--- config.mk ---
export PLATFORM = ihp-sg13g2
export DESIGN_NAME = mult_share_arb
export DESIGN_NICKNAME = d
export VERILOG_FILES = /design/src/rtl/mult_share_arb.sv
export SDC_FILE = /design/constraint.sdc
export NUM_CORES = 1
export LEC_CHECK = 0
export BUFFER_PORTS_ARGS = -buffer_cell sg13g2_buf_4
export CAP_MARGIN = 40
export CORE_UTILIZATION = 50
export CTS_BUF_LIST = sg13g2_buf_8
export DETAILED_ROUTE_END_ITERATION = 10
export PLACE_DENSITY_LB_ADDON = 0.1
export SETUP_SLACK_MARGIN = 0.15
export SLEW_MARGIN = 20
export SYNTH_ARGS = -nofsm -noshare
export SYNTH_HDL_FRONTEND = slang
export SYNTH_SLANG_ARGS = --single-unit
--- constraint.sdc ---
create_clock -name clk -period 1.37 [get_ports clk]
set_input_delay 0.2055 -clock clk [delete_from_list [all_inputs] [get_ports clk]]
set_output_delay 0.2055 -clock clk [all_outputs]
set_load 0.01 [all_outputs]
--- src/rtl/mult_share_arb.sv ---
`default_nettype none
// ============================================================================
// Module   : mult_share_arb
// Brief    : Shares one start/ready multiplier among NREQ requesters.
//            Optional macro MULT_SHARE_ARB_ROUND_ROBIN_EN enables a rotating
//            priority pointer; otherwise the lowest requesting index wins.
// Revision : 1.0
// ============================================================================
module mult_share_arb #(
  parameter int NREQ     = 4,
  parameter int DP_WIDTH = 8
) (
  input  logic                       clk,
  input  logic                       rst_b,
  input  logic [NREQ-1:0]            req,
  input  logic [NREQ*DP_WIDTH-1:0]   a_in,
  input  logic [NREQ*DP_WIDTH-1:0]   b_in,
  output logic [NREQ-1:0]            ack,
  output logic [2*DP_WIDTH-1:0]      result,
  output logic                       busy,
  output logic                       m_start,
  output logic [DP_WIDTH-1:0]        m_multiplicand,
  output logic [DP_WIDTH-1:0]        m_multiplier,
  input  logic                       m_rdy,
  input  logic [2*DP_WIDTH-1:0]      m_product
);

  localparam int IDX_W = $clog2(NREQ);

  typedef enum logic [1:0] {
    IDLE  = 2'd0,
    ISSUE = 2'd1,
    WAIT  = 2'd2,
    RESP  = 2'd3
  } state_t;

  state_t               state;
  state_t               state_nx;
  logic [IDX_W-1:0]     grant;
  logic [IDX_W-1:0]     win;
  logic [IDX_W-1:0]     idx;
  logic                 found;
  logic [DP_WIDTH-1:0]  sel_a;
  logic [DP_WIDTH-1:0]  sel_b;

`ifdef MULT_SHARE_ARB_ROUND_ROBIN_EN
  localparam logic [IDX_W:0]   NREQ_CNT = (IDX_W+1)'(NREQ);
  localparam logic [IDX_W-1:0] LAST_IDX = IDX_W'(NREQ-1);

  logic [IDX_W-1:0] ptr;
  logic [IDX_W:0]   sum;

  always_ff @(posedge clk or negedge rst_b) begin
    if (!rst_b) begin
      ptr <= '0;
    end else if (state == RESP) begin
      ptr <= (grant == LAST_IDX) ? '0 : grant + IDX_W'(1);
    end
  end
`endif

  // Scan candidates in priority order; the first requesting one wins.
  always_comb begin
    found = 1'b0;
    win   = '0;
    idx   = '0;
`ifdef MULT_SHARE_ARB_ROUND_ROBIN_EN
    sum   = '0;
`endif
    for (int k = 0; k < NREQ; k++) begin
`ifdef MULT_SHARE_ARB_ROUND_ROBIN_EN
      sum = {1'b0, ptr} + k[IDX_W:0];
      if (sum >= NREQ_CNT) begin
        sum = sum - NREQ_CNT;
      end
      idx = sum[IDX_W-1:0];
`else
      idx = k[IDX_W-1:0];
`endif
      if (!found && req[idx]) begin
        found = 1'b1;
        win   = idx;
      end
    end
  end

  always_comb begin
    sel_a = '0;
    sel_b = '0;
    for (int k = 0; k < NREQ; k++) begin
      if (win == k[IDX_W-1:0]) begin
        sel_a = a_in[k*DP_WIDTH +: DP_WIDTH];
        sel_b = b_in[k*DP_WIDTH +: DP_WIDTH];
      end
    end
  end

  always_comb begin
    state_nx = state;
    case (state)
      IDLE:    if (found && m_rdy) state_nx = ISSUE;
      ISSUE:   if (!m_rdy)         state_nx = WAIT;
      WAIT:    if (m_rdy)          state_nx = RESP;
      RESP:                        state_nx = IDLE;
      default:                     state_nx = IDLE;
    endcase
  end

  always_ff @(posedge clk or negedge rst_b) begin
    if (!rst_b) begin
      state          <= IDLE;
      grant          <= '0;
      m_multiplicand <= '0;
      m_multiplier   <= '0;
      result         <= '0;
    end else begin
      state <= state_nx;
      // Operands are frozen here and held until the next grant.
      if (state == IDLE && state_nx == ISSUE) begin
        grant          <= win;
        m_multiplicand <= sel_a;
        m_multiplier   <= sel_b;
      end
      if (state == WAIT && m_rdy) begin
        result <= m_product;
      end
    end
  end

  assign busy    = (state != IDLE);
  assign m_start = (state == ISSUE);

  always_comb begin
    ack = '0;
    if (state == RESP) begin
      ack[grant] = 1'b1;
    end
  end

endmodule
`default_nettype wire

==> reports/qor.csv <==
stage;metric;value;unit
run_status;status;finished clean;
cts;htree depth;3;
pwr;Flop pwr share;0.526;
worst_setup_path;Worst EP arrival;1100;ps
sta;Final Hold Vio Count;0;
worst_setup_path;CP Capture Type;flip-flop;
sta;Rel. slew slack;0.913;
synthesis;Seq/Total Area, Yosys;0.473;
global_routing;initial antenna violation count;0;
pwr;Sw Share;0.207;
pwr;peak supply drop;12.1;mV
place;placed cells;331;
global_routing;gr usage total;0.0930;
layout;commonest non-fill, non-tap cell in the layout;buf_4;
layout;most frequent cells in the layout;buf_4 (124), dfrbpq_1 (36), nand3_1 (33);
detailed_routing;DR DRC count;0;
cts;post-cts hold buffer count;0;
global_routing;first-pass GRT wire length;14800;um
global_routing;Congestion Overflow GR;0;
pwr;Clk network pwr share;0.185;
sta;Fin Setup TNS;0;ps
layout;share of layout cells above drive strength 1;0.416;
pwr;internal power;0.00329;W
synthesis;FF+latch count, synth;36;
synthesis;Synth Cell Area;3730;um^2
cts;# Post-CTS Setup Buffers;0;
sta;max-fanout violation count;0;
layout;Filler cells;287;
synthesis;Cells after Synth;194;
floorplanning;Die Width;121;um
worst_setup_path;reg2reg start;state[0]$_DFF_PN0_;
synthesis;distinct cell type count after synthesis;25;
cts;CTS resizes;0;
sta;Min Clock Period, post-route;1060;ps
sta;Worst-Margin Slew;219;ps
cts;CTS buffer count;9;
detailed_routing;Vias;1970;
worst_setup_path;r2r endpoint;grant[1]$_DFFE_PN0P_;
synthesis;area leader, netlist;dfrbpq_1;
floorplanning;CORE AREA;7150;um^2
detailed_routing;WL/cell;28.6;um
worst_setup_path;kind of critical path;flip-flop to flip-flop;
place;dpl hpwl;8410;um
sta;Slew Viols, Final;0;
layout;# diodes;0;
pwr;Gate power share;0.289;
pwr;Power Dens Cells;726;nW/um^2
floorplanning;Die Ht;121;um
cts;CTS tree;built;
worst_hold_path;Hold Path Stages;2;
cts;worst-case clock buffer depth;2;
detailed_routing;number of routed nets with antenna violations;0;
worst_setup_path;r2r setup slk;310;ps
worst_setup_path;r2r worst-path depth;6;
synthesis;Post-Syn Nets;281;
layout;Final #Nets;429;
pwr;Lkg Pwr;146;nW
cts;clock tree sinks;36;
sta;setup violators final;0;
floorplanning;initial cell density of the core;0.522;
sta;hold slack;232;ps
cts;Clock Pin Slew Worst Setup and Hold Paths;30;ps
sta;Highest Clock Rate;0.943;GHz
pwr;switching power;0.000858;W
detailed_routing;final wirelength;9830;um
worst_setup_path;Startpoint Class;flip-flop;
sta;Final period util;0.774;
place;RePlAce Congestion;0.579;
cts;worst-skew pair later-pin latency;160;ps
worst_setup_path;worst path required time;1410;ps
worst_setup_path;largest fanout on the critical path;8;
layout;Non-Filler Instances;344;
synthesis;synth top area cells;dfrbpq_1 (47%), mux2_1 (14%), nand3_1 (8.0%);
worst_hold_path;Min-Delay Path Class;input pin to flip-flop;
worst_setup_path;capture point of the worst path;grant[1]$_DFFE_PN0P_;
synthesis;synth warn;1;
global_routing;vias in the first global route;2166;
cts;CTS root buf;buf_8;
synthesis;Mean Syn Cell Area;19.2;um^2
floorplanning;num ports;125;
floorplanning;tap cell count;0;
job;Max-Cap Viols;0;
synthesis;top cell type's share of synthesized area;0.473;
layout;Area Growth Syn to Fin;52.8;%
sta;Worst Skew;0.678;ps
detailed_routing;TritonRoute pass-1 iters;4;
sta;RSZ-0062 raised after global routing;false;
worst_setup_path;Worst setup startpoint;state[0]$_DFF_PN0_;
detailed_routing;Via-to-Cell Ratio;5.73;
global_routing;largest net degree at the start of global routing;9;
floorplanning;full die area;14700;um^2
detailed_routing;DRT iter0 DRCs;146;
floorplanning;Cell Rows;22;
place;I/O Buffers;124;
## per-layer routing
metal	track usage	vias up	wire length (um)
Metal3	0.147	49	4390
Metal5	0	-	0
Metal4	0	0	174
Metal2	0.235	866	5260
Metal1	-	1055	-
## state kept, by name, summed over array words and instances, names as in the netlist
signal / count
m_multiplicand: 8
result: 16
grant: 2
state: 2
m_multiplier: 8
## how the worst min path moves through the flow
stage	startpoint	to	slack (ps)
floorplan	m_rdy	state[0]$_DFF_PN0_	290
global placement	result[13]$_DFFE_PN0P_	result[13]$_DFFE_PN0P_	310
detailed placement	result[7]$_DFFE_PN0P_	result[7]$_DFFE_PN0P_	310
CTS	m_product[8]	result[8]$_DFFE_PN0P_	220
global route	m_product[8]	result[8]$_DFFE_PN0P_	220
finish	m_product[8]	result[8]$_DFFE_PN0P_	230
## cells by family after synthesis
logic type / count (synthesis) / synth area share
AND/OR/NAND/NOR: 85 / 0.234
flip-flops: 36 / 0.473
multiplexers: 32 / 0.157
AO/OA/AOI/OAI: 21 / 0.0582
buffers and inverters: 20 / 0.0783
## power by group through the flow
stage          logic [W]  registers [W]  clock network [W]
2_1_floorplan   0.000404        0.00223                  0
5_1_grt          0.00129        0.00222           0.000821
6_report         0.00120        0.00218           0.000767
3_5_place_dp     0.00121        0.00220                  0
3_3_place_gp     0.00120        0.00218                  0
4_1_cts          0.00122        0.00219           0.000776
## critical path, cell delays in order, from the launching register on
cell and delay [ps]:
dfrbpq_1 220, nor2_2 130, nand2_2 90, or2_1 130, buf_1 180, buf_1 120, a21oi_1 70
## layout make-up
| class | count | area [um^2] | share of cell area |
|---|---|---|---|
| Clock buffer | 9 | 212 | 0.0372 |
| Clock inverter | 4 | 21.8 | 0.00382 |
| Inverter | 5 | 27.2 | 0.00477 |
| Multi-Input combinational cell | 138 | 1680 | 0.294 |
| Sequential cell | 36 | 1760 | 0.309 |
| Timing Repair Buffer | 152 | 2000 | 0.351 |
## cells in the mapped netlist
| master | number |
|---|---|
| buf_1 | 3 |
| buf_4 | 2 |
| or2_1 | 1 |
| nand2_1 | 3 |
| nor2_1 | 4 |
| a22oi_1 | 15 |
| dfrbpq_1 | 36 |
| nand2_2 | 1 |
| buf_8 | 6 |
| nor2b_1 | 1 |
| nand4_1 | 16 |
| buf_16 | 1 |
| buf_2 | 3 |
| a21oi_1 | 4 |
| nand2b_1 | 1 |
| nand3b_1 | 16 |
| mux2_1 | 29 |
| nor4_2 | 1 |
| mux2_2 | 3 |
| o21ai_1 | 2 |
| nand3_1 | 33 |
| nor2b_2 | 2 |
| nor2_2 | 3 |
| inv_1 | 5 |
| nor3_1 | 3 |
## through the flow
step	utilization	total power [W]	cell area (um^2)	setup slack [ps]
after CTS	0.798	0.00418	5700	299
final	0.798	0.00414	5700	309
after floorplan	-	0.00264	3730	477
after detailed placement	0.766	0.00340	5470	163
after global placement	0.766	0.00338	5470	190
after global routing	0.798	0.00434	5700	201
(Power assumes the default switching activity.)
